`config.mk`:
```
export PLATFORM = ihp-sg13g2
export DESIGN_NAME = serial_addsub
export DESIGN_NICKNAME = d
export VERILOG_FILES = /design/src/rtl/serial_addsub.sv
export SDC_FILE = /design/constraint.sdc
export NUM_CORES = 1
export LEC_CHECK = 0
export BUFFER_PORTS_ARGS = -buffer_cell sg13g2_buf_1
export CAP_MARGIN = 20
export CORE_ASPECT_RATIO = 0.7
export CORE_MARGIN = 24
export CORE_UTILIZATION = 49
export DETAILED_ROUTE_END_ITERATION = 8
export PLACE_DENSITY = 0.74
export SYNTH_ARGS = -nofsm -noshare
export SYNTH_HDL_FRONTEND = slang
export SYNTH_SLANG_ARGS = --single-unit
```
`constraint.sdc`:
```
create_clock -name clk -period 0.8 [get_ports clk]
set_input_delay 0.04 -clock clk [delete_from_list [all_inputs] [get_ports clk]]
set_output_delay 0.04 -clock clk [all_outputs]
set_load 0.005 [all_outputs]
```
`src/rtl/serial_addsub.sv`:
```
// Bit-serial adder/subtractor: one full-adder slice plus a carry register,
// processing WIDTH-bit operands LSB first, one bit per clock.
module serial_addsub #(
  parameter int WIDTH = 8
) (
  input  logic             clk,
  input  logic             rst_n,
  input  logic             start,
  input  logic             sub,
  input  logic [WIDTH-1:0] a,
  input  logic [WIDTH-1:0] b,
  input  logic             cin,
  output logic             busy,
  output logic             done,
  output logic [WIDTH-1:0] sum,
  output logic             cout,
  output logic             ovf
);

  localparam int CNT_W = $clog2(WIDTH) + 1;
  localparam logic [CNT_W-1:0] CNT_LAST = CNT_W'(WIDTH - 1);
  localparam logic [CNT_W-1:0] CNT_PRE  = CNT_W'(WIDTH - 2);

  typedef enum logic [1:0] {
    S_IDLE,
    S_RUN,
    S_DONE
  } state_t;

  state_t r_state;
  state_t w_next;

  logic             w_load;
  logic             w_step;
  logic             w_last;

  logic [WIDTH-1:0] r_a;
  logic [WIDTH-1:0] r_b;
  logic             r_carry;
  logic             r_cmsb;
  logic [CNT_W-1:0] r_cnt;
  logic [WIDTH-2:0] r_res;

  logic             w_s;
  logic             w_cnew;
  logic [WIDTH-1:0] w_res_nxt;

  // Full-adder slice on the current LSBs, and the result register's next value.
  always_comb begin
    w_s       = r_a[0] ^ r_b[0] ^ r_carry;
    w_cnew    = (r_a[0] & r_b[0]) | (r_a[0] & r_carry) | (r_b[0] & r_carry);
    w_res_nxt = {w_s, r_res};
  end

  // State register.
  always_ff @(posedge clk or negedge rst_n) begin
    if (!rst_n) begin
      r_state <= S_IDLE;
    end else begin
      r_state <= w_next;
    end
  end

  // Next-state logic and datapath control strobes.
  always_comb begin
    w_next = r_state;
    w_load = 1'b0;
    w_step = 1'b0;
    w_last = 1'b0;
    case (r_state)
      S_IDLE: begin
        if (start) begin
          w_load = 1'b1;
          w_next = S_RUN;
        end
      end
      S_RUN: begin
        w_step = 1'b1;
        if (r_cnt == CNT_LAST) begin
          w_last = 1'b1;
          w_next = S_DONE;
        end
      end
      S_DONE: begin
        if (start) begin
          w_load = 1'b1;
          w_next = S_RUN;
        end else begin
          w_next = S_IDLE;
        end
      end
      default: begin
        w_next = S_IDLE;
      end
    endcase
  end

  // Operand shifters, carry, bit counter and partial result.
  // The counter holds at WIDTH-1 on the final edge instead of wrapping past it;
  // it is cleared on every load, so nothing observes the difference.
  always_ff @(posedge clk or negedge rst_n) begin
    if (!rst_n) begin
      r_a     <= '0;
      r_b     <= '0;
      r_carry <= 1'b0;
      r_cmsb  <= 1'b0;
      r_cnt   <= '0;
      r_res   <= '0;
    end else if (w_load) begin
      r_a     <= a;
      r_b     <= sub ? ~b : b;
      r_carry <= sub ? 1'b1 : cin;
      r_cnt   <= '0;
    end else if (w_step) begin
      r_a     <= r_a >> 1;
      r_b     <= r_b >> 1;
      r_carry <= w_cnew;
      r_res   <= w_res_nxt[WIDTH-1:1];
      if (!w_last) begin
        r_cnt <= r_cnt + 1'b1;
      end
      if (r_cnt == CNT_PRE) begin
        r_cmsb <= w_cnew;
      end
    end
  end

  // Registered outputs; results change only on the completion edge.
  always_ff @(posedge clk or negedge rst_n) begin
    if (!rst_n) begin
      busy <= 1'b0;
      done <= 1'b0;
      sum  <= '0;
      cout <= 1'b0;
      ovf  <= 1'b0;
    end else begin
      busy <= (w_next == S_RUN);
      done <= w_last;
      if (w_last) begin
        sum  <= w_res_nxt;
        cout <= w_cnew;
        ovf  <= r_cmsb ^ w_cnew;
      end
    end
  end

endmodule
```
`ihp-sg13g2_excerpts/config.mk`:
```
# From ihp-sg13g2/config.mk (excerpt)
# A value set with ?= is a default, which the design's own settings replace.
export DONT_USE_CELLS += \
sg13g2_lgcp_1 \
sg13g2_sighold \
sg13g2_slgcp_1 \
sg13g2_dfrbp_2
export IO_PLACER_V ?= Metal2
export IO_PLACER_H ?= Metal3
export CORE_MARGIN ?= 17.5
export PLACE_DENSITY ?= 0.65
export MIN_ROUTING_LAYER    ?= Metal2
export MAX_ROUTING_LAYER    ?= Metal5
```
`ihp-sg13g2_excerpts/tech.lef`:
```
# From ihp-sg13g2/lef/sg13g2_tech.lef (excerpt)
LAYER Metal1
  TYPE ROUTING ;
  DIRECTION HORIZONTAL ;
  PITCH 0.42 ;
  WIDTH 0.16 ;
END Metal1
LAYER Metal2
  TYPE ROUTING ;
  DIRECTION VERTICAL ;
  PITCH 0.48 ;
  WIDTH 0.20 ;
END Metal2
LAYER Metal3
  TYPE ROUTING ;
  DIRECTION HORIZONTAL ;
  PITCH 0.42 ;
  WIDTH 0.20 ;
END Metal3
LAYER Metal4
  TYPE ROUTING ;
  DIRECTION VERTICAL ;
  PITCH 0.48 ;
  WIDTH 0.20 ;
END Metal4
LAYER Metal5
  TYPE ROUTING ;
  DIRECTION HORIZONTAL ;
  PITCH 0.42 ;
  WIDTH 0.20 ;
END Metal5
# From ihp-sg13g2/lef/sg13g2_stdcell.lef (excerpt)
SITE CoreSite
  CLASS CORE ;
  SIZE 0.48 BY 3.78 ;
END CoreSite
```
`ihp-sg13g2_excerpts/setRC.tcl`:
```
# From ihp-sg13g2/setRC.tcl (excerpt)
# Resistance in kohm and capacitance in pF, per um of wire. Final timing uses extracted values instead.
set_layer_rc -layer Metal2 -resistance 2.53519E-03 -capacitance 1.69121E-04
set_layer_rc -layer Metal3 -resistance 1.54329E-03 -capacitance 1.82832E-04
set_layer_rc -layer Metal4 -resistance 6.31424E-04 -capacitance 1.66454E-04
set_layer_rc -layer Metal5 -resistance 6.84051E-04 -capacitance 8.57431E-05
set_wire_rc -signal -resistance 2.07259E-03 -capacitance 1.73072E-04
set_wire_rc -clock -resistance 2.48603E-03 -capacitance 1.44812E-04
```
`ihp-sg13g2_excerpts/cells.lib`:
```
/* Excerpt of the cell library that the flow read, with its values unchanged. Cells: for some kinds
   of gate, the type with the most instances after synthesis (run 1). Some cells of the worst setup
   path after layout (run 1) are included. Delay tables are given for some arcs of that path, cut to
   the rows and columns near its slews and loads. Of an arc's conditions, only those that set its
   delay on the path are kept. The other tables are samples, cut to their first index points.
   Everything else is left out. */
/* ihp-sg13g2/lib/sg13g2_stdcell_typ_1p20V_25C.lib */
library (sg13g2_stdcell_typ_1p20V_25C) {
  delay_model : table_lookup;
  capacitive_load_unit (1,pf);
  leakage_power_unit : "1pW";
  time_unit : "1ns";
  voltage_unit : "1V";
  nom_temperature : 25;
  nom_voltage : 1.2;
  operating_conditions (sg13g2_stdcell_typ_1p20V_25C) {
    process : 1;
    temperature : 25;
    voltage : 1.2;
  }
  lu_table_template (TIMING_DELAY_7x7ds1) {
    variable_1 : input_net_transition;
    variable_2 : total_output_net_capacitance;
  }
  power_lut_template (passive_POWER_7x1ds1) {
    variable_1 : input_transition_time;
  }
  cell (sg13g2_a22oi_1) {
    area : 10.8486;
    cell_leakage_power : 138.865;
    pin (Y) {
      direction : "output";
      function : "!((A1*A2)+(B1*B2))";
      max_capacitance : 0.3;
    }
    pin (A1) {
      direction : "input";
      capacitance : 0.00310361;
    }
    pin (A2) {
      direction : "input";
      capacitance : 0.00309569;
    }
    pin (B1) {
      direction : "input";
      capacitance : 0.00303787;
    }
    pin (B2) {
      direction : "input";
      capacitance : 0.00301539;
    }
  }
  cell (sg13g2_buf_2) {
    area : 9.072;
    pin (X) {
      direction : "output";
      function : "A";
      max_capacitance : 0.6;
      timing () {
        related_pin : "A";
        timing_sense : positive_unate;
        timing_type : combinational;
        cell_fall (TIMING_DELAY_7x7ds1) {
          index_1 ("0.0186, 0.0966");
          index_2 ("0.001, 0.0468, 0.078");
          values ( \
            "0.0610477, 0.122568, 0.157706", \
            "0.0973287, 0.160149, 0.195372" \
          );
        }
      }
    }
    pin (A) {
      direction : "input";
      capacitance : 0.00261926;
    }
  }
  cell (sg13g2_dfrbpq_1) {
    area : 48.9888;
    cell_leakage_power : 510.516;
    pin (Q) {
      direction : "output";
      function : "IQ";
      max_capacitance : 0.3;
    }
    pin (CLK) {
      direction : "input";
      capacitance : 0.00276968;
      internal_power () {
        rise_power (passive_POWER_7x1ds1) {
          index_1 ("0.0186, 0.0966");
          values ( \
            "0.0110468, 0.0106605" \
          );
        }
      }
    }
    pin (D) {
      direction : "input";
      capacitance : 0.00141962;
    }
    pin (RESET_B) {
      direction : "input";
      capacitance : 0.00508666;
    }
    ff (IQ,IQN) {
      clear : "RESET_B'";
      clocked_on : "CLK";
      next_state : "D";
    }
  }
  cell (sg13g2_dfrbpq_2) {
    area : 50.8032;
    pin (Q) {
      direction : "output";
      function : "IQ";
      max_capacitance : 0.6;
      timing () {
        related_pin : "CLK";
        timing_sense : non_unate;
        timing_type : rising_edge;
        cell_fall (TIMING_DELAY_7x7ds1) {
          index_1 ("0.0186, 0.0966");
          index_2 ("0.001, 0.0468, 0.078");
          values ( \
            "0.166796, 0.229169, 0.264228", \
            "0.204373, 0.266674, 0.301771" \
          );
        }
      }
    }
    pin (CLK) {
      direction : "input";
      capacitance : 0.00277906;
    }
    pin (D) {
      direction : "input";
      capacitance : 0.00142328;
    }
    pin (RESET_B) {
      direction : "input";
      capacitance : 0.00513072;
    }
    ff (IQ,IQN) {
      clear : "RESET_B'";
      clocked_on : "CLK";
      next_state : "D";
    }
  }
  cell (sg13g2_mux2_1) {
    area : 18.144;
    cell_leakage_power : 246.339;
    pin (X) {
      direction : "output";
      function : "(!S*A0)+(S*A1)";
      max_capacitance : 0.3;
      timing () {
        related_pin : "S";
        timing_sense : negative_unate;
        timing_type : combinational;
        when : "(A0 * !A1)";
        cell_fall (TIMING_DELAY_7x7ds1) {
          index_1 ("0.0186, 0.0966, 0.174");
          index_2 ("0.001, 0.0234");
          values ( \
            "0.138607, 0.204684", \
            "0.171992, 0.237997", \
            "0.193266, 0.259153" \
          );
        }
      }
    }
    pin (A0) {
      direction : "input";
      capacitance : 0.00278055;
    }
    pin (A1) {
      direction : "input";
      capacitance : 0.00288461;
    }
    pin (S) {
      direction : "input";
      capacitance : 0.00505031;
    }
  }
  cell (sg13g2_nand2_1) {
    area : 7.2576;
    cell_leakage_power : 81.2456;
    pin (Y) {
      direction : "output";
      function : "!(A*B)";
      max_capacitance : 0.3;
    }
    pin (A) {
      direction : "input";
      capacitance : 0.00288593;
    }
    pin (B) {
      direction : "input";
      capacitance : 0.00297812;
    }
  }
  cell (sg13g2_nand3b_1) {
    area : 12.7008;
    pin (Y) {
      direction : "output";
      function : "!(!A_N*B*C)";
      max_capacitance : 0.3;
      timing () {
        related_pin : "A_N";
        timing_sense : positive_unate;
        timing_type : combinational;
        cell_fall (TIMING_DELAY_7x7ds1) {
          index_1 ("0.0186, 0.0966, 0.174");
          index_2 ("0.001, 0.0234, 0.039");
          values ( \
            "0.0761481, 0.214057, 0.307378", \
            "0.107709, 0.245637, 0.339225", \
            "0.127132, 0.265134, 0.35891" \
          );
        }
      }
    }
    pin (A_N) {
      direction : "input";
      capacitance : 0.00222256;
    }
    pin (B) {
      direction : "input";
      capacitance : 0.00297309;
    }
    pin (C) {
      direction : "input";
      capacitance : 0.00298984;
    }
  }
  cell (sg13g2_nor3_2) {
    area : 16.3296;
    pin (Y) {
      direction : "output";
      function : "!(A+B+C)";
      max_capacitance : 0.6;
      timing () {
        related_pin : "C";
        timing_sense : negative_unate;
        timing_type : combinational;
        cell_rise (TIMING_DELAY_7x7ds1) {
          index_1 ("0.174, 0.3294, 0.6408");
          index_2 ("0.001, 0.0468, 0.078");
          values ( \
            "0.0837911, 0.313448, 0.451341", \
            "0.103388, 0.372808, 0.514885", \
            "0.131708, 0.469908, 0.631673" \
          );
        }
      }
    }
    pin (A) {
      direction : "input";
      capacitance : 0.00575969;
    }
    pin (B) {
      direction : "input";
      capacitance : 0.0057518;
    }
    pin (C) {
      direction : "input";
      capacitance : 0.00557185;
    }
  }
}
```
## Yosys cells after proc, flatten, opt, wreduce, memory -nomap -nowiden

Cells that the tools add are included.

- Output and inout bits: 12
- Input bits: 21
- Logic and storage cells: 55
- Flip-flop bits (word level): 43

- Multiplexer cells: 20
- Bitwise logic cells: 10
- Add/sub/neg operators: 1
- Equality and inequality tests: 6
- Reduce and logical (&&, ||, !) cells: 6

Operator list:

| operator | number |
|---|---|
| 2-to-1 mux 8 bit | 5 |
| 2-to-1 mux 4 bit | 3 |
| 2-to-1 mux 1 bit | 9 |
| equality test 4 x 3 -> 1 bit (second input constant) | 2 |
| inverter 8 bit | 1 |
| one-hot mux 2 bit (3 select lines) | 1 |
| adder 4 x 1 -> 4 bit (second input constant) | 1 |
| equality test 2 x 1 -> 1 bit (second input constant) | 2 |
| 2-to-1 mux 2 bit | 2 |
| AND reduction 2 bit | 2 |
| bitwise AND 1 bit | 3 |
| AND reduction 3 bit | 1 |
| bitwise XOR 1 bit | 3 |
| equality test 2 bit (second input constant) | 1 |
| zero test 2 bit | 1 |
| inequality test 2 bit (second input constant) | 1 |
| OR 1 bit | 2 |
| nonzero test 2 bit | 1 |
| OR reduction 2 bit | 1 |
| inverter 1 bit | 1 |

## Logic depth before layout (Yosys ltp)

Gate-level depths: netlist (run 1).

- Depth in word-level cells: 6
- Depth in mapped cells: 6
- Gate-level depth less buffers: 4

## Worst setup path after synthesis (run 1)

Ideal clock, no wire load.

- Kind: register to register
- Start: reg, netlist name done
- End: reg cout
- Setup slack: -0.053 ns
- Cell stages (with the launch flop): 5
- Data arrival time: 0.731 ns
- Library setup time: 0.122 ns
- Data required time: 0.678 ns
- Path through: dfrbpq_1 -> nand2b_2 -> nor3_2 -> buf_8 -> mux2_1

RTL lines:

| element | RTL line | source |
|---|---|---|
| end signal: assignment | 141 | `cout <= w_cnew;` |
| end: declaration | 16 | `output logic cout,` |

## Worst setup path in the final report (run 1)

- Start: reg r_cnt[3]
- End: reg r_cmsb

- Cells in the longest elaborated chain, start to end: 2

Ends and longest elaborated chain:

| element | RTL line | source |
|---|---|---|
| start: declaration | 41 | `logic [CNT_W-1:0] r_cnt;` |
| start signal: assignment | 120 | `r_cnt <= r_cnt + 1'b1;` |
| equality test 4 x 3 -> 1 bit | 122 | `if (r_cnt == CNT_PRE) begin` |
| AND reduction 3 bit (no source line) | n/a |  |
| end signal: assignment | 123 | `r_cmsb <= w_cnew;` |
| end: declaration | 40 | `logic r_cmsb;` |

Every way passes these cells.
A chain may end at the register's enable or synchronous reset.

## The excerpt's cells in the synthesized netlist (run 1)

Cells by type:

| library cell | number | total area (µm²) |
|---|---|---|
| dfrbpq_1 | 41 | 2,008.5 |
| nand2_1 | 28 | 203.2 |
| mux2_1 | 19 | 344.7 |
| a22oi_1 | 14 | 151.9 |
| buf_2 | 4 | 36.3 |
| nor3_2 | 1 | 16.3 |
| nand3b_1 | 1 | 12.7 |
| other types (17) | 49 | 524.4 |
| total | 157 | 3,298.0 |

## Slew, load and delay along the final worst setup path (run 1)

With extracted wires. A load is pins plus wire; the timer also models wire resistance, so a delay can differ from the table's value at that load.

- Kind: register to register
- Clock arrival at the launching flip-flop: 0.2258 ns

Arc by arc:

| library cell | timing arc | edge in and out | wire delay to the input (ns) | slew at the input (ns) | load capacitance (pF) | arc delay (ns) | output arrival (ns) |
|---|---|---|---|---|---|---|---|
| dfrbpq_2 | CLK to Q | rise to fall | 0.0000 | 0.0422 | 0.0086 | 0.1885 | 0.4144 |
| buf_2 | A to X | fall to fall | 0.0001 | 0.0273 | 0.0094 | 0.0764 | 0.4909 |
| nand3b_1 | A_N to Y | fall to fall | 0.0001 | 0.0273 | 0.0211 | 0.2030 | 0.6941 |
| nor3_2 | C to Y | fall to rise | 0.0004 | 0.1954 | 0.0126 | 0.1462 | 0.8406 |
| mux2_1 | S to X | rise to fall | 0.0002 | 0.1327 | 0.0038 | 0.1902 | 1.0310 |

- Data arrival time: 1.0310 ns
- Data required time: 0.9164 ns
- Setup slack: -0.1145 ns

==> key figures, run 1 <==
Status
  – Outcome: finished, violations left
  – Failing checks: negative setup slack

STA
  – WHS: 0.00760 ns
  – Final Hold Viols: 0
  – Worst setup margin: -0.115 ns
  – Period utilization: 114%
  – FMAX: 1.09 GHz
  – Worst-Margin Slew: 0.243 ns
  – Slew margin rel.: 90.3%
  – Max-slew violations: 0
  – Clock Skews: 0.00710 ns
  – Setup-failing EPs final: 31
  – Unrepaired setup endpoints after global routing: true
  – Min cycle time layout: 0.915 ns
  – Max-fanout violation count: 0

Clocking
  – Clock Tree Root: buf_4
  – Skew-Pair Late Insertion Delay: 0.23 ns
  – CTS clk-pin slew, worst paths: 0.05 ns
  – Clock sink total: 41
  – CTS tree: built
  – H-tree Lvls: 3
  – CTS Buf Count: 9
  – Longest Clk Path Bufs: 2

Final layout
  – Proportion of layout cells with a drive suffix above 1: 24.4%
  – Register area: 0.00201 mm²
  – Multi-input gate area: 0.00127 mm²
  – Area grow syn2layout: 30.9%
  – FILL cells: 278
  – Commonest non-fill, non-tap cell in the layout: buf_1
  – ANT cells: 0
  – Fin area: 0.00432 mm²
  – Nets: 262
  – Commonest non-fill, non-tap cells in the layout: buf_1, dfrbpq_1, nand2_1

Die
  – Die footprint: 0.0170 mm²
  – Die Width: 146 µm
  – Site row count: 17
  – Chip Height: 117 µm
  – Initial core utilization: 52.4%
  – Ports: 33
  – Placeable Area: 0.00629 mm²
  – Taps Inserted: 0

Placed design
  – GPL Wtd Cong: 0.492
  – Post-place instance area: 0.00386 mm²
  – HPWL Detailed: 4460 µm
  – Port Buf Inserts: 32

Worst hold path
  – Hold/Removal Path Class: input pin to flip-flop

Logic synthesis
  – Synth Net Count: 178
  – Yosys warns: 1
  – Seq cells post-synth: 41
  – Sequential area share after synthesis: 60.9%
  – Post-Syn Area: 0.00330 mm²
  – Avg Inst Size Synth: 21.0 µm²
  – Synth unique cells: 24
  – Gate Count Post-Synth: 157
  – Leading register cell type out of synthesis: dfrbpq_1

Worst setup path
  – Worst reg2reg path endpoint: r_cmsb
  – Worst Setup End Kind: flip-flop
  – R2R Path Start: r_cnt[3]
  – Crit path DAT: 1.03 ns
  – Startpoint Class: flip-flop
  – Number of stages on the worst setup path: 4
  – Critical path buffer and inverter count: 1
  – CP max-delay cell: nand3b_1
  – Crit Path Category: flip-flop to flip-flop
  – CP peak stage delay: 0.20 ns
  – Reg2Reg Setup Slack: -0.11 ns
  – Critical-path maximum fanout: 2
  – R2r worst-path depth: 4
  – CP delay by family, top: simple AND/OR/NAND/NOR gates
  – Critical Path RT: 0.92 ns
  – Sequence of cells on the critical path: buf_2 -> nand3b_1 -> nor3_2 -> mux2_1
  – Worst Setup EP: r_cmsb
  – Crit path from: r_cnt[3]

Detailed routing
  – TritonRoute pass-1 iters: 4
  – ANT nets after route: 0
  – DRC viols: 0
  – Initial DRC Count: 126
  – Routed len/inst: 27.4 µm
  – Total number of vias: 1465
  – Via density: 5.96
  – Overall routed net length: 6750 µm

GRT
  – Largest net degree at the start of global routing: 9
  – All-Layer GR Usage: 5.09%
  – Initial antenna violation count: 0
  – First-pass GRT wire length: 9650 µm
  – Total grt overflow: 0
  – Vias in the first global route: 1471

Job
  – Max Cap Viol: 0

Power
  – LEAKAGE: 158 nW
  – Pwr Density: 1910 mW/mm²
  – Worst VDD drop: 9370 µV
synth_stat cells, types with 2 or more instances:
| master | instances | area share [%] |
|---|---|---|
| nor2_1 | 8 | 1.8 |
| nand2b_2 | 2 | 0.88 |
| a22oi_1 | 14 | 4.6 |
| nor2b_1 | 2 | 0.55 |
| buf_4 | 2 | 0.88 |
| xor2_1 | 6 | 2.6 |
| nand2b_1 | 2 | 0.55 |
| inv_1 | 2 | 0.33 |
| nor3_1 | 2 | 0.55 |
| xnor2_1 | 5 | 2.2 |
| o21ai_1 | 4 | 1.1 |
| mux2_1 | 19 | 10 |
| buf_1 | 2 | 0.44 |
| buf_2 | 4 | 1.1 |
| dfrbpq_1 | 41 | 61 |
| nand2_1 | 28 | 6.2 |
| a21oi_1 | 7 | 1.9 |
cells by family after synthesis:
family / count (synthesis) / synth area share [%]
simple gates: 49 / 12.3
flops: 41 / 60.9
compound gates: 26 / 8.02
mux: 19 / 10.5
xor+xnor: 11 / 4.84
buf+inv: 11 / 3.47
flip-flops by register name, summed over array words and instances, names as in the netlist, 4 cells and up:
register / flops
r_cnt: 4
r_b: 8
sum: 8
r_a: 8
r_res: 7
how the worst min path moves through the flow:
stage	startpoint	cells past startpoint	endpoint
floorplan	rst_n	0	cout
global placement	a[7]	3	r_a[7]
detailed placement	a[6]	3	r_a[6]
CTS	a[3]	3	r_a[3]
global route	a[0]	3	r_a[0]
finish	a[4]	3	r_a[4]
metrics by stage:
stage / total power, W / utilization, % / worst slack, ns / TNS (ns) / cells
final: 0.00826 / 68.6 / -0.115 / -1.18 / 246
after global routing: 0.00870 / 68.6 / -0.134 / -2.82 / 246
after CTS: 0.00787 / 66.1 / -0.0683 / -0.658 / 242
after detailed placement: 0.00670 / 61.3 / -0.0793 / -1.20 / 221
after global placement: 0.00660 / 61.3 / -0.0468 / -0.778 / 221
after floorplan: 0.00583 / - / -0.0512 / -0.384 / 157
worst register-to-register path, stage delays in order (launching register included):
cell	delay (ns)
dfrbpq_2	0.19
buf_2	0.08
nand3b_1	0.20
nor3_2	0.15
mux2_1	0.19
what timing repair did:
action,CTS,global route
cloned,0,0
setup buffers,6,5
hold buffers,0,1
endpoints found under the hold margin,0,1
resized for setup,19,25
pin swaps,6,7
setup endpoints to repair,38,40
layout make-up:
class / instances / share of cell area (%)
Clock buffer: 9 / 3.03
Clock inverter: 7 / 0.882
Inverter: 2 / 0.252
Multi-Input combinational cell: 105 / 29.4
Sequential cell: 41 / 46.6
Timing Repair Buffer: 82 / 19.8
layer usage:
layer	wire [µm]	vias to the layer above	global-route usage, %
Metal1	-	745	-
Metal4	320	0	0
Metal5	0	-	0
Metal2	3780	658	13.6
Metal3	2660	62	7.50
power breakdown:
part	total [W]	internal (W)	switching (W)
combinational	0.00283	0.00156	0.00127
clock	0.000924	0.000439	0.000485
sequential	0.00450	0.00411	0.000388
total	0.00826	0.00611	0.00215
No activity file was read; power rests on OpenSTA's default activity.
==> run 2, diff against run 1 <==
--- a/config.mk
+++ b/config.mk
@@ -9,9 +9,9 @@
 export CAP_MARGIN = 20
 export CORE_ASPECT_RATIO = 0.7
 export CORE_MARGIN = 24
-export CORE_UTILIZATION = 49
+export CORE_UTILIZATION = 40
 export DETAILED_ROUTE_END_ITERATION = 8
-export PLACE_DENSITY = 0.74
+export PLACE_DENSITY = 0.62
 export SYNTH_ARGS = -nofsm -noshare
 export SYNTH_HDL_FRONTEND = slang
 export SYNTH_SLANG_ARGS = --single-unit
==> run 2 against run 1 <==
The flow still finishes with violations (negative setup slack); total power decreased by 1.9%; hold slack gained 0.0071 ns; critical path depth up 1; non-clock buffer count down 1; global-route usage fell by 0.59 points; design area fell by 1.7%; via count down 4.4%; largest cell class unchanged; highest routed layer unchanged.
==> key figures, run 2 (synthesized netlist as in run 1, its figures left out) <==
GRT
  – All-Layer GR Usage: 4.50% (-0.59 points)
  – First-pass GRT wire length: 9710 µm (+0.59%)
  – Vias in the first global route: 1485 (+0.95%)
  – Initial antenna violation count: 0 (unchanged)
  – Largest net degree at the start of global routing: 9 (unchanged)
  – Total grt overflow: 0 (unchanged)

Final layout
  – Commonest non-fill, non-tap cells in the layout: buf_1, dfrbpq_1, mux2_1
  – Proportion of layout cells with a drive suffix above 1: 22.9% (-1.5 points)
  – ANT cells: 0 (unchanged)
  – Commonest non-fill, non-tap cell in the layout: buf_1
  – Top flop regs: r_a: 8 flops, r_b: 8 flops, sum: 8 flops
  – Area grow syn2layout: 28.7%
  – Nets: 261 (-0.38%)

STA
  – Slew margin rel.: 91.9% (+1.6 points)
  – Max-fanout violation count: 0 (unchanged)
  – Max-slew violations: 0 (unchanged)
  – Min cycle time layout: 0.882 ns (-0.0323 ns)
  – Worst setup margin: -0.0822 ns (+0.0323 ns)
  – Setup_tns: -1.29 ns (-0.119 ns)
  – Worst-Margin Slew: 0.202 ns (-0.0408 ns)
  – Setup-failing EPs final: 32 (+3.2%)
  – Clock Skews: 0.00680 ns (-0.000296 ns)
  – Unrepaired setup endpoints after global routing: true
  – FMAX: 1.13 GHz (+3.7%)
  – Final Hold Viols: 0 (unchanged)
  – Period utilization: 110% (-4.0 points)

Status
  – Failing checks: negative setup slack
  – Outcome: finished, violations left

Clocking
  – CTS Buf Count: 9 (unchanged)
  – Clock sink total: 41 (unchanged)
  – CTS tree: built
  – H-tree Lvls: 3 (unchanged)
  – CTS clk-pin slew, worst paths: 0.04 ns (about the same)
  – Clock Tree Root: buf_4
  – Skew-Pair Late Insertion Delay: 0.23 ns (about the same)
  – CTS Hold Bufs: 0 (unchanged)
  – Longest Clk Path Bufs: 2 (unchanged)

Placed design
  – HPWL Detailed: 4730 µm (+5.9%)
  – Pre-CTS setup slack: -0.0990 ns (-0.0197 ns)
  – GPL Wtd Cong: 0.490 (-0.33%)
  – Port Buf Inserts: 32 (unchanged)

Die
  – Ports: 33 (unchanged)
  – Die footprint: 0.0194 mm² (+14%)
  – Die Width: 157 µm (+7.2%)
  – Initial core utilization: 42.3% (-10 points)
  – Taps Inserted: 0 (unchanged)
  – Site row count: 19 (+2)
  – Placeable Area: 0.00779 mm² (+24%)
  – Chip Height: 124 µm (+6.3%)

Worst setup path
  – Crit Path Category: flip-flop to flip-flop
  – Crit path DAT: 0.99 ns (-0.04 ns)
  – Critical-path maximum fanout: 4 (+2)
  – R2r worst-path depth: 5 (+1)
  – Startpoint Class: flip-flop
  – Critical Path RT: 0.91 ns (about the same)
  – Worst Setup End Kind: flip-flop

Detailed routing
  – Metal4 WL post-DR: 92 µm (-71%)
  – ANT nets after route: 0 (unchanged)
  – Metal2 wire length: 3260 µm (-14%)
  – Via density: 5.72 (-4.0%)
  – Total number of vias: 1401 (-4.4%)
  – Initial DRC Count: 87 (-31%)
  – Overall routed net length: 6150 µm (-8.9%)
  – Wire length on Metal3: 2800 µm (+5.4%)
  – DRC viols: 0 (unchanged)
  – TritonRoute pass-1 iters: 4 (unchanged)
  – Routed len/inst: 25.1 µm (-8.6%)

Worst hold path
  – Hold/Removal Path Class: input pin to flip-flop
  – Worst hold stages: 3 (unchanged)

Job
  – Max Cap Viol: 0 (unchanged)

Power
  – Worst VDD drop: 34300 µV (+270%)
  – Pwr Density: 1910 mW/mm² (-0.23%)
  – LEAKAGE: 252 nW (+59%)
[run 2: cell count changes in the layout (fill, tap and decap cells not counted)]
| cell | before | now |
|---|---|---|
| a21oi_1 | 1 | 7 |
| a21oi_2 | 6 | 0 |
| buf_1 | 58 | 59 |
| buf_4 | 9 | 11 |
| buf_8 | 12 | 9 |
| dlygate4sd3_1 | 1 | 0 |
| nand2_1 | 20 | 16 |
| nand2_2 | 8 | 12 |
| nor2_1 | 3 | 4 |
| nor2_2 | 6 | 5 |
[run 2: through the flow]
stage | total power (W) | util, % | instances | cell area [µm²] | hold WS [ns]
after global placement | 0.00667 | 49.7 | 224 | 3880 | 0.230
after CTS | 0.00788 | 52.7 | 241 | 4110 | 0.00278
final | 0.00810 | 54.5 | 245 | 4250 | 0.0147
after floorplan | 0.00583 | - | 157 | 3310 | 0.137
after detailed placement | 0.00681 | 49.7 | 224 | 3880 | 0.244
after global routing | 0.00858 | 54.5 | 245 | 4250 | 0.00293
[run 2: area by class of cell]
class / count / area, µm²
flip-flops and latches: 41 / 2010
clock inverters: 7 / 38.1
clock buffers: 9 / 131
fillers: 417 / 3550
inverters: 2 / 10.9
repair buffers: 81 / 806
multi-input cells: 105 / 1250
[run 2: critical path, stage by stage, from the launching register on]
cell,delay [ns]
dfrbpq_2,0.20
buf_1,0.08
nand2b_2,0.06
nor3_2,0.15
buf_2,0.14
mux2_1,0.16
[run 2: worst paths after layout]
check / start / to / slack (ns)
min in group asynchronous: rst_n / r_a[1] / 0.13
max reg2reg: r_state[0] / sum[0] / -0.08
min reg2reg: r_a[1] / r_a[1] / 0.29
min: a[4] / r_a[4] / 0.01
max in group asynchronous: rst_n / r_b[6] / 0.40
max: r_state[0] / sum[0] / -0.08
[run 2: power by group]
part	internal, W	total, W	switching, W
Combinational	0.00154	0.00272	0.00118
Sequential	0.00411	0.00446	0.000351
Clock	0.000439	0.000916	0.000477
[run 2: repair_timing]
item,in CTS,in global routing
setup endpoints to repair,38,39
gates resized for setup,23,19
setup buffers,3,5
pin swaps,4,14
cloned,0,0
[run 2: layer usage]
metal / share of wire [%] / GRT usage, % / vias to the layer above
Metal5: 0 / 0 / -
Metal4: 1.5 / 0 / 0
Metal3: 46 / 7.37 / 25
Metal2: 53 / 11.0 / 627
Metal1: - / - / 749
==> run 3, diff against run 2 <==
==> config.mk (replaced) <==
export PLATFORM = ihp-sg13g2
export DESIGN_NAME = serial_addsub
export DESIGN_NICKNAME = d
export VERILOG_FILES = /design/src/rtl/serial_addsub.sv
export SDC_FILE = /design/constraint.sdc
export NUM_CORES = 1
export LEC_CHECK = 0
export CAP_MARGIN = 20
export CORE_ASPECT_RATIO = 0.7
export CORE_MARGIN = 24
export CORE_UTILIZATION = 40
export DETAILED_ROUTE_END_ITERATION = 8
export DONT_BUFFER_PORTS = 1
export PLACE_DENSITY = 0.57
export SLEW_MARGIN = 10
export SYNTH_ARGS = -nofsm -noshare
export SYNTH_HDL_FRONTEND = slang
export SYNTH_SLANG_ARGS = --single-unit
==> run 3 against run 2 <==
The run ends with negative hold slack, negative setup slack unresolved; cell count fell by 10%; non-clock buffer count shrank 25; hold slack worse by 0.10 ns; total power is 3.9% lower; global-route usage down 0.15 points; flip-flop and latch count is the same; via count shrank 8.9%; setup slack better by 0.037 ns; critical path type unchanged; critical endpoint is now sum[2].
==> key figures, run 3 (synthesized netlist as in run 1, its figures left out) <==
STA
  – Clock Skews: 0.00419 ns (-0.00261 ns)
  – WHS: -0.0850 ns (-0.0997 ns)
  – FMAX: 1.18 GHz (+4.3%)
  – Max-slew violations: 0 (unchanged)
  – Setup-failing EPs final: 27 (-16%)
  – Slew margin rel.: 93.5% (+1.6 points)
  – Min cycle time layout: 0.846 ns (-0.0366 ns)
  – Final Hold Viols: 41 (+41)
  – Period utilization: 106% (-4.6 points)
  – Worst setup margin: -0.0456 ns (+0.0366 ns)
  – Worst-Margin Slew: 0.163 ns (-0.0395 ns)
  – Unrepaired setup endpoints after global routing: true
  – Max-fanout violation count: 0 (unchanged)

Worst hold path
  – Hold/Removal Path Class: input pin to async pin

Final layout
  – Nets: 236 (-9.6%)
  – ANT cells: 0 (unchanged)
  – Area grow syn2layout: 25.4%
  – Commonest non-fill, non-tap cells in the layout: dfrbpq_1, buf_1, mux2_1
  – Proportion of layout cells with a drive suffix above 1: 26.8% (+4.0 points)
  – Top flop regs: r_a: 8 flops, r_b: 8 flops, sum: 8 flops
  – Commonest non-fill, non-tap cell in the layout: dfrbpq_1
  – Final core utilization: 53.1% (-1.4 points)

Detailed routing
  – Routed len/inst: 26.9 µm (+7.2%)
  – TritonRoute pass-1 iters: 4 (unchanged)
  – Metal4 WL post-DR: 70 µm (-24%)
  – Wire length on Metal3: 2480 µm (-11%)
  – Overall routed net length: 5920 µm (-3.7%)
  – Initial DRC Count: 66 (-24%)
  – Via density: 5.80 (+1.4%)
  – DRC viols: 0 (unchanged)
  – ANT nets after route: 0 (unchanged)
  – Metal2 wire length: 3370 µm (+3.5%)
  – Total number of vias: 1276 (-8.9%)
  – Top sig layer: Metal4

Power
  – Worst VDD drop: 53100 µV (+55%)
  – LEAKAGE: 257 nW (+2.2%)
  – Pwr Density: 1880 mW/mm² (-1.3%)

Status
  – Failing checks: negative hold slack, negative setup slack
  – Outcome: finished, violations left

Job
  – Max Cap Viol: 0 (unchanged)

Worst setup path
  – Crit Path Category: flip-flop to flip-flop
  – Critical Path RT: 0.91 ns (about the same)
  – Worst reg2reg path endpoint: sum[2]
  – Crit path DAT: 0.95 ns (-0.04 ns)
  – R2r worst-path depth: 4 (-1)
  – Reg2Reg Setup Slack: -0.05 ns (+0.04 ns)
  – Startpoint Class: flip-flop
  – Critical-path maximum fanout: 3 (-1)
  – Worst Setup End Kind: flip-flop
  – R2R Path Start: r_cnt[3]

Clocking
  – CTS clk-pin slew, worst paths: 0.04 ns (about the same)
  – Longest Clk Path Bufs: 2 (unchanged)
  – CTS Hold Bufs: 14 (+14)
  – H-tree Lvls: 3 (unchanged)
  – CTS Buf Count: 9 (unchanged)
  – Clock sink total: 41 (unchanged)
  – Skew-Pair Late Insertion Delay: 0.22 ns (about the same)
  – Clock Tree Root: buf_4
  – CTS tree: built

Die
  – Ports: 33 (unchanged)
  – Die footprint: 0.0194 mm² (unchanged)
  – Die Width: 157 µm (unchanged)
  – Initial core utilization: 42.3% (unchanged)
  – Placeable Area: 0.00779 mm² (unchanged)
  – Site row count: 19 (unchanged)
  – Chip Height: 124 µm (unchanged)
  – Taps Inserted: 0 (unchanged)

GRT
  – All-Layer GR Usage: 4.35% (-0.15 points)
  – Total grt overflow: 0 (unchanged)
  – Initial antenna violation count: 0 (unchanged)
  – Largest net degree at the start of global routing: 42 (+33)
  – First-pass GRT wire length: 9300 µm (-4.2%)
  – Vias in the first global route: 1388 (-6.5%)

Placed design
  – Pre-CTS setup slack: -0.121 ns (-0.0219 ns)
  – Port Buf Inserts: 0 (-100%)
  – HPWL Detailed: 4140 µm (-12%)
  – GPL Wtd Cong: 0.506 (+3.2%)
==> run 3: changes by cell type in the layout (fill, tap and decap cells not counted), sizes merged <==
cell	change
buf	-39
dlygate4sd3	+14
==> run 3: critical path, cell delays in order (launching register included) <==
cell      delay, ns
dfrbpq_1       0.18
nand2b_2       0.11
nor3_2         0.14
buf_2          0.13
mux2_1         0.16
==> run 3: power by group <==
part / internal (W) / switching [W] / total, W
Sequential: 0.00413 / 0.000407 / 0.00453
Combinational: 0.00133 / 0.00102 / 0.00235
Clock: 0.000439 / 0.000463 / 0.000903
==> run 3: worst max-delay path by stage <==
stage,slack (ns),end,cells past startpoint,start
2_1_floorplan,-0.05,cout,4,r_cnt[3]
3_3_place_gp,-0.07,r_b[6],5,r_state[0]
3_5_place_dp,-0.12,r_b[6],5,r_state[0]
4_1_cts,-0.06,sum[2],4,r_cnt[3]
5_1_grt,-0.11,sum[2],4,r_cnt[1]
6_report,-0.05,sum[2],4,r_cnt[3]
==> run 3: final cells by class <==
cell class,count,area [µm²]
clock buffers,9,131
clock inverters,7,38.1
fillers,425,3650
inverters,2,10.9
multi-input cells,105,1260
flip-flops and latches,41,2020
repair buffers,56,677
==> run 3: routing by layer <==
| layer | vias to the layer above | GRT usage [%] |
|---|---|---|
| Metal5 | - | 0 |
| Metal4 | 0 | 0.138 |
| Metal3 | 10 | 6.81 |
| Metal2 | 571 | 10.9 |
| Metal1 | 695 | - |
==> run 3: through the flow <==
step | cells | area (µm²) | setup TNS (ns) | hold WS, ns | power, W
after CTS | 211 | 3940 | -1.25 | -0.0795 | 0.00755
after global placement | 180 | 3500 | -1.15 | 0.167 | 0.00640
after floorplan | 157 | 3310 | -0.384 | 0.137 | 0.00583
after global routing | 220 | 4140 | -2.61 | -0.102 | 0.00826
after detailed placement | 180 | 3500 | -1.80 | 0.162 | 0.00649
final | 220 | 4140 | -0.830 | -0.0850 | 0.00779
==> run 3: timing repair <==
| item | CTS | global route |
|---|---|---|
| endpoints found under the hold margin | 54 | 41 |
| pin swaps | 2 | 6 |
| resized for setup | 12 | 30 |
| setup buffers | 1 | 10 |
| endpoints found under the setup margin | 39 | 39 |
